This design was run with modified .lib files in place of the original ASAP7 PDK's. Gate delays, capacitances and power were changed (see the excerpt below), so these are not the results of the original ASAP7. The PDK's .lef, .gds and wire RC files are unchanged.

### src/rtl/mealy_stream_sequencer.sv
// Word-to-bit sequencer for a 2-bit serial Mealy FSM: shifts a word out LSB-first,
// collects the FSM's z bits into a result word, valid/ready on both sides.
//
// Ports:
//   clk, rst_n            clock, synchronous active-low reset
//   in_valid/in_ready     input word handshake, in_data = word (bit 0 sent first)
//   fsm_x/fsm_en          serial bit and advance enable to the FSM
//   fsm_clear             returns the FSM to S0 on the accepting edge
//   fsm_z                 FSM Mealy output for current state and fsm_x
//   out_valid/out_ready   result handshake, out_data[i] = z produced by in_data[i]
//   ones_cnt              number of 1s in the result (SEQ_ONES_COUNT_EN only)
//
// Build option: define SEQ_ONES_COUNT_EN to add the ones_cnt output.

module mealy_stream_sequencer #(
   parameter int WIDTH          = 8,
   parameter int CLEAR_ON_START = 1
) (
   input  logic             clk,
   input  logic             rst_n,
   input  logic             in_valid,
   output logic             in_ready,
   input  logic [WIDTH-1:0] in_data,
   output logic             fsm_x,
   output logic             fsm_en,
   output logic             fsm_clear,
   input  logic             fsm_z,
   output logic             out_valid,
   input  logic             out_ready,
`ifdef SEQ_ONES_COUNT_EN
   output logic [WIDTH-1:0] out_data,
   output logic [$clog2(WIDTH+1)-1:0] ones_cnt
`else
   output logic [WIDTH-1:0] out_data
`endif
);

   localparam int CW = $clog2(WIDTH);

   typedef enum logic [1:0] {
      S_IDLE,
      S_SHIFT,
      S_DONE
   } state_t;

   state_t           r_state;
   logic             r_in_ready;
   logic             r_fsm_en;
   logic             r_out_valid;
   logic [WIDTH-1:0] r_shreg;
   logic [WIDTH-1:0] r_res;
   logic [CW-1:0]    r_cnt;

   logic             w_accept;
   logic             w_last;
   logic [WIDTH-1:0] w_res_nxt;

`ifdef SEQ_ONES_COUNT_EN
   localparam int OW = $clog2(WIDTH+1);
   logic [OW-1:0] r_ones;
   assign ones_cnt = r_ones;
`endif

   // r_in_ready is only ever set while in S_IDLE
   assign w_accept  = in_valid & r_in_ready;
   assign w_last    = (r_cnt == CW'(WIDTH-1));
   assign w_res_nxt = {fsm_z, r_res[WIDTH-1:1]};

   assign in_ready  = r_in_ready;
   assign fsm_en    = r_fsm_en;
   // shreg drains to zero, but gate anyway so fsm_x is 0 outside SHIFT
   assign fsm_x     = r_fsm_en & r_shreg[0];
   // clear lands on the accepting edge so the first bit sees S0
   assign fsm_clear = (CLEAR_ON_START != 0) & w_accept;
   assign out_valid = r_out_valid;
   assign out_data  = r_res;

   always_ff @(posedge clk) begin
      if (!rst_n) begin
         r_state     <= S_IDLE;
         r_in_ready  <= 1'b0;
         r_fsm_en    <= 1'b0;
         r_out_valid <= 1'b0;
         r_shreg     <= '0;
         r_res       <= '0;
         r_cnt       <= '0;
`ifdef SEQ_ONES_COUNT_EN
         r_ones      <= '0;
`endif
      end else begin
         unique case (r_state)
            S_IDLE: begin
               r_in_ready <= 1'b1;
               if (w_accept) begin
                  r_in_ready <= 1'b0;
                  r_shreg    <= in_data;
                  r_res      <= '0;
                  r_cnt      <= '0;
                  r_fsm_en   <= 1'b1;
                  r_state    <= S_SHIFT;
`ifdef SEQ_ONES_COUNT_EN
                  r_ones     <= '0;
`endif
               end
            end
            S_SHIFT: begin
               r_res   <= w_res_nxt;
               r_shreg <= r_shreg >> 1;
`ifdef SEQ_ONES_COUNT_EN
               r_ones  <= r_ones + OW'(fsm_z);
`endif
               if (w_last) begin
                  r_fsm_en    <= 1'b0;
                  r_out_valid <= 1'b1;
                  r_state     <= S_DONE;
               end else begin
                  r_cnt <= r_cnt + 1'b1;
               end
            end
            S_DONE: begin
               if (out_ready) begin
                  r_out_valid <= 1'b0;
                  r_in_ready  <= 1'b1;
                  r_state     <= S_IDLE;
               end
            end
            default: begin
               r_state <= S_IDLE;
            end
         endcase
      end
   end

endmodule

### config.mk
export PLATFORM = asap7
export DESIGN_NAME = mealy_stream_sequencer
export DESIGN_NICKNAME = d
export VERILOG_FILES = /design/src/rtl/mealy_stream_sequencer.sv
export SDC_FILE = /design/constraint.sdc
export NUM_CORES = 1
export LEC_CHECK = 0
export ABC_AREA = 1
export BC_NLDM_LIB_FILES = /design/modified/asap7sc7p5t_AO_RVT_FF_nldm_211120.lib /design/modified/asap7sc7p5t_INVBUF_RVT_FF_nldm_220122.lib /design/modified/asap7sc7p5t_OA_RVT_FF_nldm_211120.lib /design/modified/asap7sc7p5t_SIMPLE_RVT_FF_nldm_211120.lib /design/modified/asap7sc7p5t_SEQ_RVT_FF_nldm_220123.lib
export BUFFER_PORTS_ARGS = -buffer_cell BUFx2_ASAP7_75t_R
export CORE_MARGIN = 1.2
export CORE_UTILIZATION = 45
export CORNER = BC
export CTS_CLUSTER_SIZE = 16
export DETAILED_ROUTE_END_ITERATION = 8
export PLACE_DENSITY = 0.79
export SYNTH_ARGS = -nofsm -noshare
export SYNTH_HDL_FRONTEND = slang
export SYNTH_SLANG_ARGS = --single-unit
export TNS_END_PERCENT = 1
### constraint.sdc
# times in ps, capacitances in fF
create_clock -name clk -period 220 [get_ports clk]
set_input_delay 44 -clock clk [delete_from_list [all_inputs] [get_ports clk]]
set_output_delay 44 -clock clk [all_outputs]
set_load 5 [all_outputs]
### asap7_excerpts/config.mk
# From asap7/config.mk (excerpt)
# The design's config.mk overrides what is set with ?=.
export DONT_USE_CELLS          = *x1p*_ASAP7* *xp*_ASAP7*
export DONT_USE_CELLS          += SDF* ICG*
export IO_PLACER_H             ?= M4
export IO_PLACER_V             ?= M5
export PLACE_DENSITY ?= 0.60
export MIN_ROUTING_LAYER       ?= M2
export MIN_CLK_ROUTING_LAYER   ?= M4
export MAX_ROUTING_LAYER       ?= M7
### asap7_excerpts/tech.lef
# From asap7/lef/asap7_tech_1x_201209.lef (excerpt)
LAYER M1
  TYPE ROUTING ;
  DIRECTION VERTICAL ;
  PITCH 0.036 ;
  WIDTH 0.018 ;
END M1
LAYER M2
  TYPE ROUTING ;
  DIRECTION HORIZONTAL ;
  WIDTH 0.018 ;
  PITCH 0.045 0.036 ;
END M2
LAYER M3
  TYPE ROUTING ;
  DIRECTION VERTICAL ;
  PITCH 0.036 ;
  WIDTH 0.018 ;
END M3
LAYER M4
  TYPE ROUTING ;
  DIRECTION HORIZONTAL ;
  PITCH 0.048 ;
  WIDTH 0.024 ;
END M4
LAYER M5
  TYPE ROUTING ;
  DIRECTION VERTICAL ;
  PITCH 0.048 ;
  WIDTH 0.024 ;
END M5
LAYER M6
  TYPE ROUTING ;
  DIRECTION HORIZONTAL ;
  PITCH 0.064 ;
  WIDTH 0.032 ;
END M6
LAYER M7
  TYPE ROUTING ;
  DIRECTION VERTICAL ;
  PITCH 0.064 ;
  WIDTH 0.032 ;
  TYPE ROUTING ;
  DIRECTION VERTICAL ;
END M7
# From asap7/lef/asap7sc7p5t_28_R_1x_220121a.lef (excerpt)
SITE asap7sc7p5t
  CLASS CORE ;
  SIZE 0.054 BY 0.270 ;
END asap7sc7p5t
### asap7_excerpts/setRC.tcl
# From asap7/setRC.tcl (excerpt)
# Resistance in kohm and capacitance in fF, per um of wire. Final timing uses extracted values instead.
set_layer_rc -layer M2 -resistance 4.62311E-02 -capacitance 1.84542E-01
set_layer_rc -layer M3 -resistance 3.63251E-02 -capacitance 1.53955E-01
set_layer_rc -layer M4 -resistance 2.03083E-02 -capacitance 1.89434E-01
set_layer_rc -layer M5 -resistance 1.93005E-02 -capacitance 1.71593E-01
set_layer_rc -layer M6 -resistance 1.18619E-02 -capacitance 1.76146E-01
set_layer_rc -layer M7 -resistance 1.25311E-02 -capacitance 1.47030E-01
set_wire_rc -signal -resistance 3.23151E-02 -capacitance 1.73323E-01
set_wire_rc -clock -resistance 5.13971E-02 -capacitance 1.44549E-01
### asap7_excerpts/modified/cells.lib
/* Modified .lib (not the original ASAP7 values) */
/* An excerpt, not the whole library; the values are the modified ones that the flow read. It holds,
   for a selection of cell families, the type with the most instances after synthesis (run 1). Some
   cells of the worst setup path after synthesis (run 1) are included. Delay tables are given for
   some arcs of that path, cut to the rows and columns near its slews and loads. Of an arc's
   conditions, only those that set its delay on the path are kept. Further tables are examples, with
   their first few index points only. All files have the units and conditions of the first.
   Everything else is left out. */
/* /design/modified/asap7sc7p5t_AO_RVT_FF_nldm_211120.lib (modified) */
library (asap7sc7p5t_AO_RVT_FF_nldm_211120) {
  delay_model : table_lookup;
  capacitive_load_unit (1,ff);
  leakage_power_unit : "1pW";
  time_unit : "1ps";
  voltage_unit : "1V";
  nom_voltage : 0.77;
  lu_table_template (delay_template_7x7_x1) {
    variable_1 : input_net_transition;
    variable_2 : total_output_net_capacitance;
  }
  power_lut_template (power_template_7x7_x1) {
    variable_1 : input_transition_time;
    variable_2 : total_output_net_capacitance;
  }
  cell (AO21x1_ASAP7_75t_R) {
    area : 0.08748;
    leakage_power () {
      value : 146.807;
    }
    pin (Y) {
      direction : output;
      function : "(A1 * A2) + (B)";
      internal_power () {
        related_pin : "B";
        when : "(!A1 * !A2)";
        rise_power (power_template_7x7_x1) {
          index_1 ("5, 10, 20");
          index_2 ("0.72, 1.44, 2.88");
          values ( \
            "0.0809659, 0.084775, 0.0880782", \
            "0.0770783, 0.0802126, 0.0836316", \
            "0.074802, 0.0776432, 0.0812539" \
          );
        }
      }
    }
    pin (A1) {
      direction : input;
      capacitance : 0.76881;
    }
    pin (A2) {
      direction : input;
      capacitance : 0.786375;
    }
    pin (B) {
      direction : input;
      capacitance : 0.786734;
    }
  }
  cell (AOI211x1_ASAP7_75t_R) {
    area : 0.17496;
    pin (Y) {
      direction : output;
      function : "(!A1 * !B * !C) + (!A2 * !B * !C)";
      timing () {
        related_pin : "B";
        timing_sense : negative_unate;
        timing_type : combinational;
        when : "(!A1 * A2 * !C)";
        cell_rise (delay_template_7x7_x1) {
          index_1 ("5, 10, 20, 40");
          index_2 ("0.72, 1.44, 2.88");
          values ( \
            "11.6797, 15.1744, 22.0505", \
            "13.1065, 16.6215, 23.5259", \
            "15.4477, 19.3984, 26.4536", \
            "18.7935, 23.486, 31.7272" \
          );
        }
      }
    }
    pin (A1) {
      direction : input;
      capacitance : 1.13555;
    }
    pin (A2) {
      direction : input;
      capacitance : 1.23628;
    }
    pin (B) {
      direction : input;
      capacitance : 1.20909;
    }
    pin (C) {
      direction : input;
      capacitance : 1.314;
    }
  }
}
/* /design/modified/asap7sc7p5t_INVBUF_RVT_FF_nldm_220122.lib (modified) */
library (asap7sc7p5t_INVBUF_RVT_FF_nldm_211120) {
  lu_table_template (delay_template_7x7_x1) {
    variable_1 : input_net_transition;
    variable_2 : total_output_net_capacitance;
  }
  cell (BUFx12f_ASAP7_75t_R) {
    area : 0.26244;
    pin (Y) {
      direction : output;
      function : "A";
      timing () {
        related_pin : "A";
        timing_sense : positive_unate;
        timing_type : combinational;
        cell_rise (delay_template_7x7_x1) {
          index_1 ("20, 40, 80");
          index_2 ("11.52, 23.04");
          values ( \
            "25.4232, 30.0682", \
            "30.3785, 35.1019", \
            "36.8535, 41.6429" \
          );
        }
      }
    }
    pin (A) {
      direction : input;
      capacitance : 3.64245;
    }
  }
  cell (BUFx2_ASAP7_75t_R) {
    area : 0.0729;
    leakage_power () {
      value : 178.306;
    }
    pin (Y) {
      direction : output;
      function : "A";
    }
    pin (A) {
      direction : input;
      capacitance : 0.807859;
    }
  }
  cell (INVx1_ASAP7_75t_R) {
    area : 0.04374;
    leakage_power () {
      value : 44.6842;
    }
    pin (Y) {
      direction : output;
      function : "!A";
    }
    pin (A) {
      direction : input;
      capacitance : 0.656367;
    }
  }
  cell (INVx5_ASAP7_75t_R) {
    area : 0.10206;
    pin (Y) {
      direction : output;
      function : "!A";
      timing () {
        related_pin : "A";
        timing_sense : negative_unate;
        timing_type : combinational;
        cell_rise (delay_template_7x7_x1) {
          index_1 ("40, 80");
          index_2 ("2.88, 5.76");
          values ( \
            "18.3924, 24.5559", \
            "24.7553, 32.888" \
          );
        }
      }
    }
    pin (A) {
      direction : input;
      capacitance : 3.09928;
    }
  }
}
/* /design/modified/asap7sc7p5t_OA_RVT_FF_nldm_211120.lib (modified) */
library (asap7sc7p5t_OA_RVT_FF_nldm_211120) {
  lu_table_template (delay_template_7x7_x1) {
    variable_1 : input_net_transition;
    variable_2 : total_output_net_capacitance;
  }
  cell (OAI21x1_ASAP7_75t_R) {
    area : 0.11664;
    leakage_power () {
      value : 130.036;
    }
    pin (Y) {
      direction : output;
      function : "(!A1 * !A2) + (!B)";
      timing () {
        related_pin : "A1";
        timing_sense : negative_unate;
        timing_type : combinational;
        cell_rise (delay_template_7x7_x1) {
          index_1 ("5, 10, 20");
          index_2 ("0.72, 1.44, 2.88");
          values ( \
            "9.45388, 11.8296, 16.4263", \
            "11.3206, 13.6591, 18.2698", \
            "14.436, 17.3284, 22.2673" \
          );
        }
      }
    }
    pin (A1) {
      direction : input;
      capacitance : 1.44988;
    }
    pin (A2) {
      direction : input;
      capacitance : 1.26234;
    }
    pin (B) {
      direction : input;
      capacitance : 1.6133;
    }
  }
}
/* /design/modified/asap7sc7p5t_SIMPLE_RVT_FF_nldm_211120.lib (modified) */
library (asap7sc7p5t_SIMPLE_RVT_FF_nldm_250407) {
  lu_table_template (delay_template_7x7) {
    variable_1 : input_net_transition;
    variable_2 : total_output_net_capacitance;
  }
  power_lut_template (power_template_7x7) {
    variable_1 : input_transition_time;
    variable_2 : total_output_net_capacitance;
  }
  cell (AND2x2_ASAP7_75t_R) {
    area : 0.08748;
    cell_leakage_power : 142.568;
    leakage_power () {
      value : 142.568;
    }
    pin (Y) {
      direction : output;
      function : "(A * B)";
      timing () {
        related_pin : "A";
        timing_sense : positive_unate;
        timing_type : combinational;
        cell_rise (delay_template_7x7) {
          index_1 ("5, 10, 20");
          index_2 ("1.44, 2.88");
          values ( \
            "25.0683, 29.3607", \
            "26.7415, 31.0298", \
            "29.7277, 34.0387" \
          );
        }
      }
    }
    pin (A) {
      direction : input;
      capacitance : 0.542906;
    }
    pin (B) {
      direction : input;
      capacitance : 0.553931;
    }
  }
  cell (NAND2x1_ASAP7_75t_R) {
    area : 0.08748;
    cell_leakage_power : 150.427;
    leakage_power () {
      value : 150.427;
    }
    pin (Y) {
      direction : output;
      function : "(!A) + (!B)";
      timing () {
        related_pin : "A";
        timing_sense : negative_unate;
        timing_type : combinational;
        cell_rise (delay_template_7x7) {
          index_1 ("5, 10");
          index_2 ("0.72, 1.44");
          values ( \
            "15.8201, 19.9047", \
            "19.1637, 23.2727" \
          );
        }
      }
    }
    pin (A) {
      direction : input;
      capacitance : 1.49978;
    }
    pin (B) {
      direction : input;
      capacitance : 1.50196;
    }
  }
  cell (NOR2x1_ASAP7_75t_R) {
    area : 0.08748;
    cell_leakage_power : 66.9744;
    leakage_power () {
      value : 66.9744;
    }
    pin (Y) {
      direction : output;
      function : "(!A * !B)";
      timing () {
        related_pin : "B";
        timing_sense : negative_unate;
        timing_type : combinational;
        cell_fall (delay_template_7x7) {
          index_1 ("5, 10, 20, 40, 80");
          index_2 ("0.72, 1.44, 2.88");
          values ( \
            "6.45634, 8.49854, 12.3883", \
            "7.94499, 10.161, 14.0887", \
            "9.86752, 12.7977, 17.4835", \
            "12.4501, 16.2589, 22.4083", \
            "15.8667, 20.8778, 28.9616" \
          );
        }
      }
      internal_power () {
        related_pin : "B";
        rise_power (power_template_7x7) {
          index_1 ("5, 10");
          index_2 ("0.72, 1.44, 2.88");
          values ( \
            "0.338011, 0.345822, 0.352105", \
            "0.329326, 0.335804, 0.344341" \
          );
        }
      }
    }
    pin (A) {
      direction : input;
      capacitance : 1.56879;
    }
    pin (B) {
      direction : input;
      capacitance : 1.59003;
    }
  }
}
/* /design/modified/asap7sc7p5t_SEQ_RVT_FF_nldm_220123.lib (modified) */
library (asap7sc7p5t_SEQ_RVT_FF_nldm_220123) {
  lu_table_template (delay_template_7x7) {
    variable_1 : input_net_transition;
    variable_2 : total_output_net_capacitance;
  }
  power_lut_template (passive_power_template_7x1) {
    variable_1 : input_transition_time;
  }
  cell (DFFHQNx1_ASAP7_75t_R) {
    area : 0.2916;
    leakage_power () {
      value : 259.201;
    }
    pin (QN) {
      direction : output;
      function : "IQN";
      timing () {
        related_pin : "CLK";
        timing_sense : non_unate;
        timing_type : rising_edge;
        cell_fall (delay_template_7x7) {
          index_1 ("5, 10, 20");
          index_2 ("5.76, 11.52, 23.04");
          values ( \
            "58.4936, 75.6356, 107.254", \
            "60.2666, 77.3916, 109.029", \
            "63.4135, 80.5736, 112.177" \
          );
        }
      }
    }
    pin (CLK) {
      direction : input;
      capacitance : 0.589871;
      internal_power () {
        when : "(!D * !QN)";
        fall_power (passive_power_template_7x1) {
          index_1 ("5, 10, 20");
          values ( \
            "0.605849, 0.600958, 0.596606" \
          );
        }
      }
    }
    pin (D) {
      direction : input;
      capacitance : 0.702125;
    }
    ff (IQN,IQNN) {
      clocked_on : "CLK";
      next_state : "!D";
    }
  }
}
# results with the modified .lib
# Yosys cells after proc, flatten, opt, wreduce, memory -nomap -nowiden
# Cells that the tools add are included.
word_totals:
  wordCells: 47
  output_inout_bits: 13
  reg_bits: 24
  input_bits: 13
classes:
  n_bitwise: 2
  mux: 20
  eq_ne: 7
  n_reduce_logical: 10
  n_addsub: 1
op_table:
  columns: ["op", "count"]
  rows:
  - ["$pmux 8 s2", 2]
  - ["$mux 8", 2]
  - ["$reduce_and 3->1", 4]
  - ["$ne 2x2->1 const B", 4]
  - ["$mux 1", 6]
  - ["$mux 2", 3]
  - ["$mux 3", 2]
  - ["$pmux 1 s2", 3]
  - ["$pmux 2 s3", 1]
  - ["$pmux 3 s2", 1]
  - ["$reduce_bool 2->1", 3]
  - ["$reduce_and 2->1", 2]
  - ["$add 3x1->3 const B", 1]
  - ["$eq 3x3->1 const B", 1]
  - ["$and 1x1->1", 2]
  - ["$eq 2x1->1 const B", 1]
  - ["$eq 2x2->1 const B", 1]
  - ["$logic_not 2->1", 1]

# Depth between registers and ports, before layout
# Gate-level depths: netlist (run 1).
depth:
  word_depth: 3
  depth_mapped: 7
  ltp_nobuf: 6

# Worst setup path before layout (run 1)
# No wires, ideal clock.
synth_path:
  path_kind: "reg-to-reg"
  start: "register r_state[1]"
  end: "register r_shreg[1]"
  setup_ps: 13.2
  arrival_ps: 234.9
  slack_ps: -28.1
  stages_incl_launch_ff: 8
  path_cell_list: "DFFHQNx1 > INVx5 > NOR2x2 > INVx11 > BUFx12f > NOR2x1 > AOI211x1 > NOR2x1"
synth_between:
  elab_chain_len: 3
  elab_cells_between_ends: 6
  classes_between: "2 x eq/ne; 1 x mux; 3 x reduce/logical"
synth_rtl:
  columns: ["element", "line", "rtl"]
  rows:
  - ["from (decl)", "46", "state_t r_state;"]
  - ["from (signal assigned)", "80", "r_state <= S_IDLE;"]
  - ["from (signal assigned)", "100", "r_state <= S_SHIFT;"]
  - ["from (signal assigned)", "115", "r_state <= S_DONE;"]
  - ["$eq 2x1->1 or $logic_not 2->1 (tied branches)", "91", "unique case (r_state)"]
  - ["$reduce_bool 2->1 (no line) or $ne 2x2->1 (tied branches)", null, null]
  - ["$reduce_and 2->1 (no line)", null, null]
  - ["to (signal assigned)", "96", "r_shreg <= in_data;"]
  - ["to (signal assigned)", "108", "r_shreg <= r_shreg >> 1;"]
  - ["to (decl)", "50", "logic [WIDTH-1:0] r_shreg;"]
# Parallel ways exist; a longest one is shown, timed or not.
# A chain may end at the register's enable or synchronous reset.

# Worst setup path in the final report (run 1)
layout_path:
  start: "register r_in_ready (netlist: in_ready)"
  end: "output fsm_clear"
layout_between:
  elab_chain_len: 1
layout_rtl:
  columns: ["element", "line", "rtl"]
  rows:
  - ["from (decl)", "47", "logic r_in_ready;"]
  - ["from (signal assigned)", "81", "r_in_ready <= 1'b0;"]
  - ["from (signal assigned)", "93", "r_in_ready <= 1'b1;"]
  - ["from (signal assigned)", "95", "r_in_ready <= 1'b0;"]
  - ["$and 1x1->1", "65", "assign w_accept = in_valid & r_in_ready;"]
  - ["to (decl)", "26", "output logic fsm_clear,"]
# No other way between the ends.

# Use of the excerpt's cells after synthesis (run 1)
synth_cell_usage:
  columns: ["cell_type", "count", "total_area_um2"]
  rows:
  - ["NOR2x1", 31, 2.712]
  - ["DFFHQNx1", 24, 6.998]
  - ["INVx1", 19, 0.831]
  - ["AO21x1", 10, 0.875]
  - ["AOI211x1", 7, 1.225]
  - ["OAI21x1", 5, 0.583]
  - ["NAND2x1", 3, 0.262]
  - ["BUFx2", 2, 0.146]
  - ["BUFx12f", 1, 0.262]
  - ["INVx5", 1, 0.102]
  - ["AND2x2", 1, 0.087]
  - ["other types (10)", 27, 3.455]
  - ["total", 131, 17.540]

# Worst setup path after synthesis (run 1), arc by arc
# No wires, ideal clock.
synth_path_start:
  path_kind: "reg-to-reg"
  launch_clk_at_ps: 0.0
synth_arcs:
  columns: ["cell_type", "arc", "edge_in_out", "input_transition_ps", "load_fF", "cell_delay_ps"]
  rows:
  - ["DFFHQNx1", "CLK -> QN", "rise -> fall", 0.0, 7.71, 62.5]
  - ["INVx5", "A -> Y", "fall -> rise", 54.7, 4.72, 25.1]
  - ["NOR2x2", "B -> Y", "rise -> fall", 30.8, 20.74, 41.4]
  - ["INVx11", "A -> Y", "fall -> rise", 69.0, 14.53, 33.6]
  - ["BUFx12f", "A -> Y", "rise -> rise", 42.1, 12.47, 31.1]
  - ["NOR2x1", "B -> Y", "rise -> fall", 17.1, 1.21, 11.2]
  - ["AOI211x1", "B -> Y", "fall -> rise", 16.3, 1.59, 19.1]
  - ["NOR2x1", "B -> Y", "rise -> fall", 28.8, 0.70, 10.9]
synth_path_end:
  arrival_ps: 234.9
  required_time_ps: 206.8
  slack_ps: -28.1

# results with the modified .lib
==> reports/qor.txt, run 1 <==
CTS tree: done
Layout area overhead: 26.2%
Tmin final: 223 ps
Slowest CP cell: DFFHQNx2_ASAP7_75t_R
Remaining routing DRC violations: 0
Synthesis warning total: 1
Initial Util: 48.0%
Power density relative to cell area: 14,100 nW/um^2
Cells traversed along the worst timing path: NOR2x2, BUFx6f
Worst vdd ir: 4.48 mV
Number of detailed-routing iterations run before antenna repair: 2
Most instantiated cells after synthesis: NOR2x1_ASAP7_75t_R, DFFHQNx1_ASAP7_75t_R, INVx1_ASAP7_75t_R
Outcome: complete, but fails checks
Skew-Pair Late Insertion Delay: 59 ps
Static Leak: 0.0233 uW
Boundary pin count: 26
Main flop type after synthesis: DFFHQNx1_ASAP7_75t_R
Nature of the critical path startpoint: flop
Seq/Total Area, Yosys: 39.9%
Worst hold path startpoint: fsm_z
Number of buffer cells added on primary ports: 25
Async set-reset flop share out of synthesis: 0%
Clk pin slew, worst setup/hold paths: 52 ps
Maximum frequency from static timing analysis: 4480 MHz
Slowest stage delay, CP: 66 ps
Cell type contributing the most total cell area after synthesis: DFFHQNx1_ASAP7_75t_R
Setup repair after global routing missed its margin: true
Worst path required time: 176 ps
Total gr overflow: 0
Final worst-path setup slack: -3.38 ps
Count of maximum capacitance violations: 0
CTS sink count: 24
Crit path kind: reg2out
Share of the cycle needed by the critical path after routing: 102%
Core area: 36.6 um^2
Routed WL: 275 um
Area occupied by multi-input gates: 8.72 um^2
Minimum setup slack among reg-to-reg paths: -1 ps
Diode insertion count for antenna repair: 0
Reg2Reg Capture Point: r_shreg[2]$_SDFFE_PN0P_
Std-Cell Rows: 22
Global-route wire length before repair: 486 um
Synthesized Nets: 144
TritonCTS buffer count: 3
Weighted congestion at the end of routability-driven global placement: 0.476
Starting DRC count in detailed routing: 42
Actual slew at the worst max-slew pin: 65.4 ps
Share of the synthesized area in the top cell type: 39.9%
Post-synthesis cell type count: 21
Final Max Tran Viols: 0
Final clock skew: 7.43 ps
Number of endpoints with negative hold slack in the final report: 0
Die Width: 8.64 um
Category of the worst setup path capture point: primary output
Total routing usage reported by global routing: 4.92%
Count of H-tree levels built during CTS: 1
Leading cell types by total area after synthesis: DFFHQNx1_ASAP7_75t_R, NOR2x1_ASAP7_75t_R, AOI211x1_ASAP7_75t_R
Number of setup violations in the final report: 4
Vias in the first global route: 1,175
Hpwl dp: 225 um
Cell count after synthesis: 131
WP data arrival: 179 ps
Worst hold path cell count: 3
Post-Place Setup Slack: 1.98 ps
Area occupied by registers: 7.03 um^2
Root Driver: BUFx2_ASAP7_75t_R
Worst reg2reg path depth: 6
Proportion of layout cells with a drive suffix above 1: 39.6%
Worst min-delay path category: in2reg
Seq cells post-synth: 24
Failing checks: setup timing
Maximum fanout along the worst path: 6
Cell area after synthesis: 17.5 um^2
Vias post-DR: 1,160
Layout Nets: 183
Hold Path Sink: out_data[7]$_SDFFE_PN0P_
Antenna viol nets, final: 0
Most frequent cell after synthesis: NOR2x1_ASAP7_75t_R
R2r startpoint: r_state[1]$_SDFFE_PN0P_
Fillcell total: 191
Die Ht: 8.64 um
Routed len/inst: 1.29 um
Average cell area after synthesis: 0.134 um^2
Die Area: 74.7 um^2
Clk buf depth: 2
Pin count of the biggest net entering global routing: 14
Via density per instance: 5.45
Number of placed instances with taps included: 208
Relative slew slack: 79.6%
Non-filler cells in the finished layout: 213
==> final cells by class <==
class / count / share of cell area, %
multi-input cells: 79 / 39.4
flip-flops and latches: 24 / 31.8
repair buffers: 39 / 15.5
inverters: 23 / 6.26
well taps: 44 / 5.80
clock buffers: 3 / 0.988
clock inverters: 1 / 0.264
==> layout by cell type (no fill, tap or decap), drive strengths merged <==
| cell type | instances |
|---|---|
| NAND2 | 3 |
| DFFHQN | 24 |
| AOI21 | 6 |
| AND3 | 1 |
| BUF | 42 |
| AOI211 | 7 |
| AOI22 | 8 |
| OA21 | 3 |
| AO21 | 10 |
| OAI21 | 5 |
| AND2 | 1 |
| NOR2 | 34 |
| NOR3 | 1 |
| INV | 24 |
==> critical path, delay by kind of cell (launching register included) <==
family,cells,cell delay (ps)
flops,1,66
buf+inv,1,29
simple gates,1,24
==> power by group <==
| part | internal [uW] | switching [uW] |
|---|---|---|
| clock | 15.9 | 58.5 |
| sequential | 147 | 9.64 |
| combinational | 24.1 | 57.2 |
| total | 187 | 125 |
==> state kept, by name, indices dropped and copies added, names as in the netlist <==
name       flops
out_data       8
r_state        2
r_shreg        8
r_cnt          3
in_ready       1
fsm_en         1
out_valid      1
==> per-layer routing <==
| metal | wire (um) | GRT usage, % | vias to the layer above |
|---|---|---|---|
| M4 | 14 | 1.46 | 18 |
| M3 | 134 | 10.0 | 38 |
| M5 | 18 | 2.48 | 0 |
| M7 | 0 | 0 | - |
| M2 | 107 | 9.96 | 608 |
| M1 | - | - | 496 |
| M6 | 0 | 0 | 0 |
==> logic make-up after synthesis <==
logic type / synth area share (%)
buffers and inverters: 11.1
flip-flops: 39.9
AND/OR/NAND/NOR: 21.4
AO/OA/AOI/OAI: 27.7
==> timing repair <==
action,in CTS,in global routing
pin swaps,1,6
resized for setup,13,8
hold buffers,0,1
endpoints found under the hold margin,0,1
setup buffers,0,1
endpoints found under the setup margin,10,26
==> per-stage QoR <==
stage               cell area [um^2]  setup TNS [ps]  utilization (%)  hold slack (ps)  power (uW)
floorplan                       17.7            -350                -             45.3         224
global placement                21.4               0             58.7             61.5         240
detailed placement              21.4               0             58.7             62.3         241
CTS                             21.9           -11.1             59.8             1.74         312
global route                    22.1           -53.5             60.5             3.25         323
finish                          22.1           -6.14             60.5             2.80         313
==> how the worst max path moves through the flow <==
stage | start | endpoint | slack [ps] | depth (start not counted)
finish | in_ready$_SDFFE_PN0P_ | fsm_clear | -3 | 2
global route | in_ready$_SDFFE_PN0P_ | fsm_clear | -8 | 2
detailed placement | in_valid | r_shreg[0]$_SDFFE_PN0P_ | 2 | 7
CTS | in_ready$_SDFFE_PN0P_ | in_ready | -6 | 2
global placement | in_valid | r_shreg[1]$_SDFFE_PN0P_ | 3 | 7
floorplan | r_state[1]$_SDFFE_PN0P_ | r_shreg[1]$_SDFFE_PN0P_ | -21 | 7
Note: power is estimated with default switching activity, not from simulation.
==> run 2, diff against run 1 <==
--- a/config.mk
+++ b/config.mk
@@ -11,6 +11,7 @@
 export CORE_MARGIN = 1.2
 export CORE_UTILIZATION = 45
 export CORNER = BC
+export CTS_BUF_LIST = BUFx4_ASAP7_75t_R BUFx8_ASAP7_75t_R
 export CTS_CLUSTER_SIZE = 16
 export DETAILED_ROUTE_END_ITERATION = 8
 export PLACE_DENSITY = 0.79
# results with the modified .lib
==> run 2 against run 1 <==
Effect of this change: the run still ends with setup timing unresolved; wire length decreased by 0.73%; clock power increased by 13%; flip-flop and latch count unchanged; maximum frequency increased by 0.78%; sequential power about the same; sequential share of layout area increased by 0.084 points; non-clock buffer count decreased by 1; clock skew decreased by 4.2 ps; die area unchanged; setup slack improved by 1.7 ps; first-iteration DRC count increased by 9.5%; via count increased by 1.3%; highest routed layer unchanged.
==> reports/qor.txt, run 2 (synthesis results as in run 1) <==
Worst min-delay path category: in2reg
Hpwl dp: 225 um (unchanged)
Sum of M3 wire segment lengths after detailed routing: 134 um (unchanged)
Skew-Pair Late Insertion Delay: 61 ps (+2 ps)
Power density relative to cell area: 14,600 nW/um^2 (+3.0%)
Nature of the critical path startpoint: flop
Weighted congestion at the end of routability-driven global placement: 0.476 (unchanged)
Share of the cycle needed by the critical path after routing: 101% (-0.79 points)
Outcome: complete, but fails checks
Sum of routed wire segments on M2: 103 um (-3.7%)
Final worst-path setup slack: -1.64 ps (+1.74 ps)
Number of setup violations in the final report: 1 (-3)
Final Max Tran Viols: 0 (unchanged)
Count of H-tree levels built during CTS: 1 (unchanged)
Setup repair after global routing missed its margin: true
Worst path required time: 176 ps (about the same)
Vias post-DR: 1,175 (+1.3%)
Static Leak: 0.0230 uW (-1.0%)
Reg2Reg Capture Point: fsm_en$_SDFFE_PN0P_
CTS tree: done
Std-Cell Rows: 22 (unchanged)
WP data arrival: 178 ps (-2 ps)
Count of maximum capacitance violations: 0 (unchanged)
Final clock skew: 3.22 ps (-4.21 ps)
Failing checks: setup timing
R2r startpoint: in_ready$_SDFFE_PN0P_
Fillcell total: 189 (-1.0%)
Remaining routing DRC violations: 0 (unchanged)
Actual slew at the worst max-slew pin: 65.4 ps (-0.00233 ps)
Endpoint of the most critical setup path: fsm_clear
Final Core Density: 60.4% (-0.16 points)
Non-filler cells in the finished layout: 212 (-0.47%)
Diode insertion count for antenna repair: 0 (unchanged)
Global-route wire length before repair: 487 um (+0.21%)
Number of placed instances with taps included: 208 (unchanged)
Worst setup path startpoint: in_ready$_SDFFE_PN0P_
Number of buffer cells added on primary ports: 25 (unchanged)
Root Driver: BUFx4_ASAP7_75t_R
Pin count of the biggest net entering global routing: 14 (unchanged)
Layout Nets: 182 (-0.55%)
Tmin final: 222 ps (-1.74 ps)
Relative slew slack: 79.6% (about the same)
Maximum fanout along the worst path: 6 (unchanged)
Via density per instance: 5.54 (+1.8%)
Layout area overhead: 25.9%
Worst vdd ir: 4.97 mV (+11%)
Number of detailed-routing iterations run before antenna repair: 2 (unchanged)
Core area: 36.6 um^2 (unchanged)
Total routing usage reported by global routing: 4.92% (unchanged)
Boundary pin count: 26 (unchanged)
Cts-stage hold buffer count: 0 (unchanged)
Minimum setup slack among reg-to-reg paths: 5 ps (+6 ps)
Die Area: 74.7 um^2 (unchanged)
Clk pin slew, worst setup/hold paths: 31 ps (-20 ps)
Total gr overflow: 0 (unchanged)
Vias in the first global route: 1,193 (+1.5%)
Maximum frequency from static timing analysis: 4510 MHz (+0.78%)
Routed len/inst: 1.29 um (-0.26%)
Starting DRC count in detailed routing: 46 (+9.5%)
Worst reg2reg path depth: 5 (-1)
Number of endpoints with negative hold slack in the final report: 0 (unchanged)
Routed WL: 273 um (-0.73%)
Antenna viol nets, final: 0 (unchanged)
Initial Util: 48.0% (unchanged)
Worst hold path startpoint: rst_n
Most frequent standard cell in the layout excluding fill and tap cells: NOR2x1_ASAP7_75t_R
Highest-count cells in the layout ignoring fill and taps: NOR2x1_ASAP7_75t_R, DFFHQNx1_ASAP7_75t_R, BUFx2_ASAP7_75t_R
Die Ht: 8.64 um (unchanged)
Clk buf depth: 2 (unchanged)
Proportion of layout cells with a drive suffix above 1: 39.3% (-0.36 points)
Crit path kind: reg2out
Wire length on M4: 17 um (+21%)
TritonCTS buffer count: 3 (unchanged)
Category of the worst setup path capture point: primary output
Die Width: 8.64 um (unchanged)
CTS sink count: 24 (unchanged)
## run 2: critical path: stages (launching register included)
cell and delay (ps):
DFFHQNx2_ASAP7_75t_R 62, NOR2x2_ASAP7_75t_R 24, BUFx6f_ASAP7_75t_R 29
## run 2: worst min path at each step
| stage | endpoint | slack (ps) | cells past startpoint |
|---|---|---|---|
| detailed placement | out_valid$_SDFFE_PN0P_ | 62 | 2 |
| floorplan | out_valid$_SDFFE_PN0P_ | 45 | 1 |
| CTS | out_valid$_SDFFE_PN0P_ | 2 | 2 |
| global placement | out_valid$_SDFFE_PN0P_ | 61 | 2 |
| finish | out_valid$_SDFFE_PN0P_ | 3 | 2 |
| global route | r_state[1]$_SDFFE_PN0P_ | 3 | 2 |
## run 2: layer usage
layer | track usage, % | vias to the layer above | part of all wire [%]
M4 | 1.57 | 18 | 6.2
M5 | 2.48 | 0 | 6.6
M3 | 10.1 | 46 | 49
M1 | - | 494 | -
M6 | 0 | 0 | 0
M7 | 0 | - | 0
M2 | 9.72 | 617 | 38
## run 2: repair_timing
item | CTS | global route
setup endpoints to repair | 10 | 15
setup buffers | 0 | 1
gates resized for setup | 13 | 3
pin swaps | 1 | 3
## run 2: layout make-up
type | instances | area (um^2) | share of cell area (%)
clock inverters | 1 | 0.0583 | 0.264
clock buffers | 3 | 0.306 | 1.39
repair buffers | 38 | 3.30 | 14.9
inverters | 23 | 1.39 | 6.27
well taps | 44 | 1.28 | 5.81
multi-input cells | 79 | 8.72 | 39.5
flip-flops and latches | 24 | 7.03 | 31.8
## run 2: power by group
part           switching (uW)  internal, uW  leakage (uW)
registers                9.64           146       0.00688
logic                    57.2          23.8        0.0156
clock network            57.1          27.1      0.000513
total                     124           197        0.0230
## run 2: metrics by stage
| stage | TNS, ps | power (uW) | cell area [um^2] | setup WS [ps] | hold slack (ps) |
|---|---|---|---|---|---|
| 2_1_floorplan | -350 | 224 | 17.7 | -20.9 | 45.3 |
| 3_3_place_gp | 0 | 240 | 21.4 | 3.46 | 61.5 |
| 3_5_place_dp | 0 | 241 | 21.4 | 1.98 | 62.3 |
| 4_1_cts | -10.5 | 323 | 21.9 | -5.34 | 2.29 |
| 5_1_grt | -10.8 | 332 | 22.1 | -5.65 | 2.72 |
| 6_report | -1.64 | 321 | 22.1 | -1.64 | 2.71 |
==> run 3, diff against run 2 <==
--- a/config.mk
+++ b/config.mk
@@ -15,6 +15,7 @@
 export CTS_CLUSTER_SIZE = 16
 export DETAILED_ROUTE_END_ITERATION = 8
 export PLACE_DENSITY = 0.79
+export REMOVE_ABC_BUFFERS = 1
 export SYNTH_ARGS = -nofsm -noshare
 export SYNTH_HDL_FRONTEND = slang
 export SYNTH_SLANG_ARGS = --single-unit
# results with the modified .lib
==> run 3 against run 2 <==
Effect of this change: the run still ends with setup timing unresolved; flip-flop and latch count did not move; critical path depth is 1 higher; clock power shrank 5.4%; combinational power up 2%; utilization up 0.080 points; clock skew rose by 0.11 ps; via count is 3.6% lower; setup slack worse by 4.3 ps; non-clock buffer count is 2 higher; final cell count increased by 0.47%; largest power group unchanged.
==> reports/qor.txt, run 3 (synthesis results as in run 1) <==
Total gr overflow: 0 (unchanged)
Number of buffer cells added on primary ports: 25 (unchanged)
Die Area: 74.7 um^2 (unchanged)
Post-Route Hold Slack: 3.54 ps (+0.836 ps)
Worst min-delay path category: in2reg
Most frequent cell on the critical path: BUFx6f_ASAP7_75t_R
Remaining routing DRC violations: 0 (unchanged)
Diode insertion count for antenna repair: 0 (unchanged)
Final worst-path setup slack: -5.95 ps (-4.32 ps)
Worst path top cell family by delay: flip-flops
Die Width: 8.64 um (unchanged)
Actual slew at the worst max-slew pin: 60.9 ps (-4.44 ps)
Portion of total power attributed to combinational logic: 26.0% (+0.8 points)
Final Max Tran Viols: 0 (unchanged)
TritonCTS buffer count: 3 (unchanged)
Tmin final: 226 ps (+4.32 ps)
Net switching power: 120 uW (-3.2%)
Fillcell total: 185 (-2.1%)
Total power of the final layout: 317 uW (-1.3%)
Count of H-tree levels built during CTS: 1 (unchanged)
Starting DRC count in detailed routing: 29 (-37%)
Outcome: complete, but fails checks
Worst vdd ir: 3.64 mV (-27%)
Total routing usage reported by global routing: 4.79% (-0.13 points)
Std-Cell Rows: 22 (unchanged)
Most frequent standard cell in the layout excluding fill and tap cells: NOR2x1_ASAP7_75t_R
Number of detailed-routing iterations run before antenna repair: 3 (+1)
Number of endpoints with negative hold slack in the final report: 0 (unchanged)
Maximum fanout along the worst path: 2 (-4)
Routed WL: 275 um (+0.73%)
CTS tree: done
Highest-count cells in the layout ignoring fill and taps: NOR2x1_ASAP7_75t_R, DFFHQNx1_ASAP7_75t_R, BUFx2_ASAP7_75t_R
Clock share of power: 25.1% (-1.1 points)
Vias in the first global route: 1,147 (-3.9%)
CTS sink count: 24 (unchanged)
Hpwl dp: 218 um (-2.8%)
Initial Util: 48.0% (unchanged)
Setup repair after global routing missed its margin: true
WP data arrival: 182 ps (+4 ps)
Number of setup violations in the final report: 2 (+1)
Failing checks: setup timing
Nature of the critical path startpoint: flop
Final clock skew: 3.33 ps (+0.110 ps)
Layout Nets: 184 (+1.1%)
Routed len/inst: 1.29 um (+0.26%)
Die Ht: 8.64 um (unchanged)
Crit path kind: reg2out
Category of the worst setup path capture point: primary output
Skew-Pair Late Insertion Delay: 60 ps (about the same)
Maximum frequency from static timing analysis: 4430 MHz (-1.9%)
Proportion of layout cells with a drive suffix above 1: 38.5% (-0.82 points)
Sum of routed wire segments on M2: 112 um (+8.7%)
Core area: 36.6 um^2 (unchanged)
Cell internal power dissipation: 197 uW (-0.16%)
Share of the cycle needed by the critical path after routing: 103% (+2.0 points)
Worst path required time: 176 ps (about the same)
Boundary pin count: 26 (unchanged)
Wire length on M4: 14 um (-18%)
Pin count of the biggest net entering global routing: 22 (+8)
Count of maximum capacitance violations: 0 (unchanged)
Number of buffer and inverter instances along the worst setup path: 2 (+1)
Power density relative to cell area: 14,300 nW/um^2 (-1.5%)
Global-route wire length before repair: 477 um (-2.1%)
Root Driver: BUFx4_ASAP7_75t_R
Slowest CP cell: DFFHQNx2_ASAP7_75t_R
Reg power frac: 48.9% (+0.3 points)
Via density per instance: 5.32 (-4.0%)
Layout area overhead: 26.0%
Post-Place Setup Slack: 3.76 ps (+1.79 ps)
Weighted congestion at the end of routability-driven global placement: 0.475 (-0.38%)
Antenna viol nets, final: 0 (unchanged)
Vias post-DR: 1,133 (-3.6%)
Clk pin slew, worst setup/hold paths: 28 ps (-3 ps)
Relative slew slack: 81.0% (+1.4 points)
Clk buf depth: 2 (unchanged)
Static Leak: 0.0233 uW (+1.1%)
Proportion of total power due to net switching: 37.8% (-0.73 points)
Cells traversed along the worst timing path: NOR2x2, BUFx6f, BUFx6f
Sum of M3 wire segment lengths after detailed routing: 131 um (-2.2%)
Slowest stage delay, CP: 63 ps (about the same)
## run 3: cell types whose count changed in the layout (fill, tap and decap cells not counted), sizes merged
cell,before,now
INV,24,23
BUF,41,43
## run 3: power groups by stage
stage          logic, uW  registers (uW)  clock network, uW
3_5_place_dp        78.9             160                  0
3_3_place_gp        77.8             160                  0
6_report            82.3             155               79.6
4_1_cts             82.6             155               81.6
5_1_grt             86.1             156               84.7
2_1_floorplan       56.7             161                  0
## run 3: per-stage QoR
stage / area [um^2] / std cells / util [%] / setup TNS, ps
floorplan: 16.8 / 126 / - / -1166
global placement: 21.3 / 208 / 58.1 / 0
detailed placement: 21.3 / 208 / 58.1 / 0
CTS: 22.0 / 213 / 60.3 / -12.1
global route: 22.1 / 213 / 60.4 / -37.8
finish: 22.1 / 213 / 60.4 / -6.15
## run 3: timing repair
item | 4_1_cts | 5_1_grt
pin swaps | 1 | 6
setup buffers | 2 | 0
endpoints found under the setup margin | 8 | 21
resized for setup | 14 | 4
hold buffers | 0 | 0
## run 3: layout make-up
type	count	area, um^2	area share, %
Inverter	23	1.37	6.20
Sequential cell	24	7.01	31.7
Timing Repair Buffer	40	3.47	15.7
Tap cell	44	1.28	5.80
Clock buffer	3	0.306	1.39
Multi-Input combinational cell	79	8.66	39.2
## run 3: worst paths after layout
check	start	end	slack (ps)	depth (start not counted)
min reg2reg	out_valid$_SDFFE_PN0P_	out_valid$_SDFFE_PN0P_	64	2
max reg2reg	in_ready$_SDFFE_PN0P_	r_shreg[3]$_SDFFE_PN0P_	2	6
min	rst_n	r_state[1]$_SDFFE_PN0P_	4	2
max	in_ready$_SDFFE_PN0P_	fsm_clear	-6	3
## run 3: routing by layer
layer	vias to the layer above	track usage (%)	part of all wire, %
M1	497	-	-
M2	576	10.5	41
M3	43	8.93	48
M4	17	1.51	5.1
M5	0	2.48	5.8
M6	0	0	0
M7	-	0	0
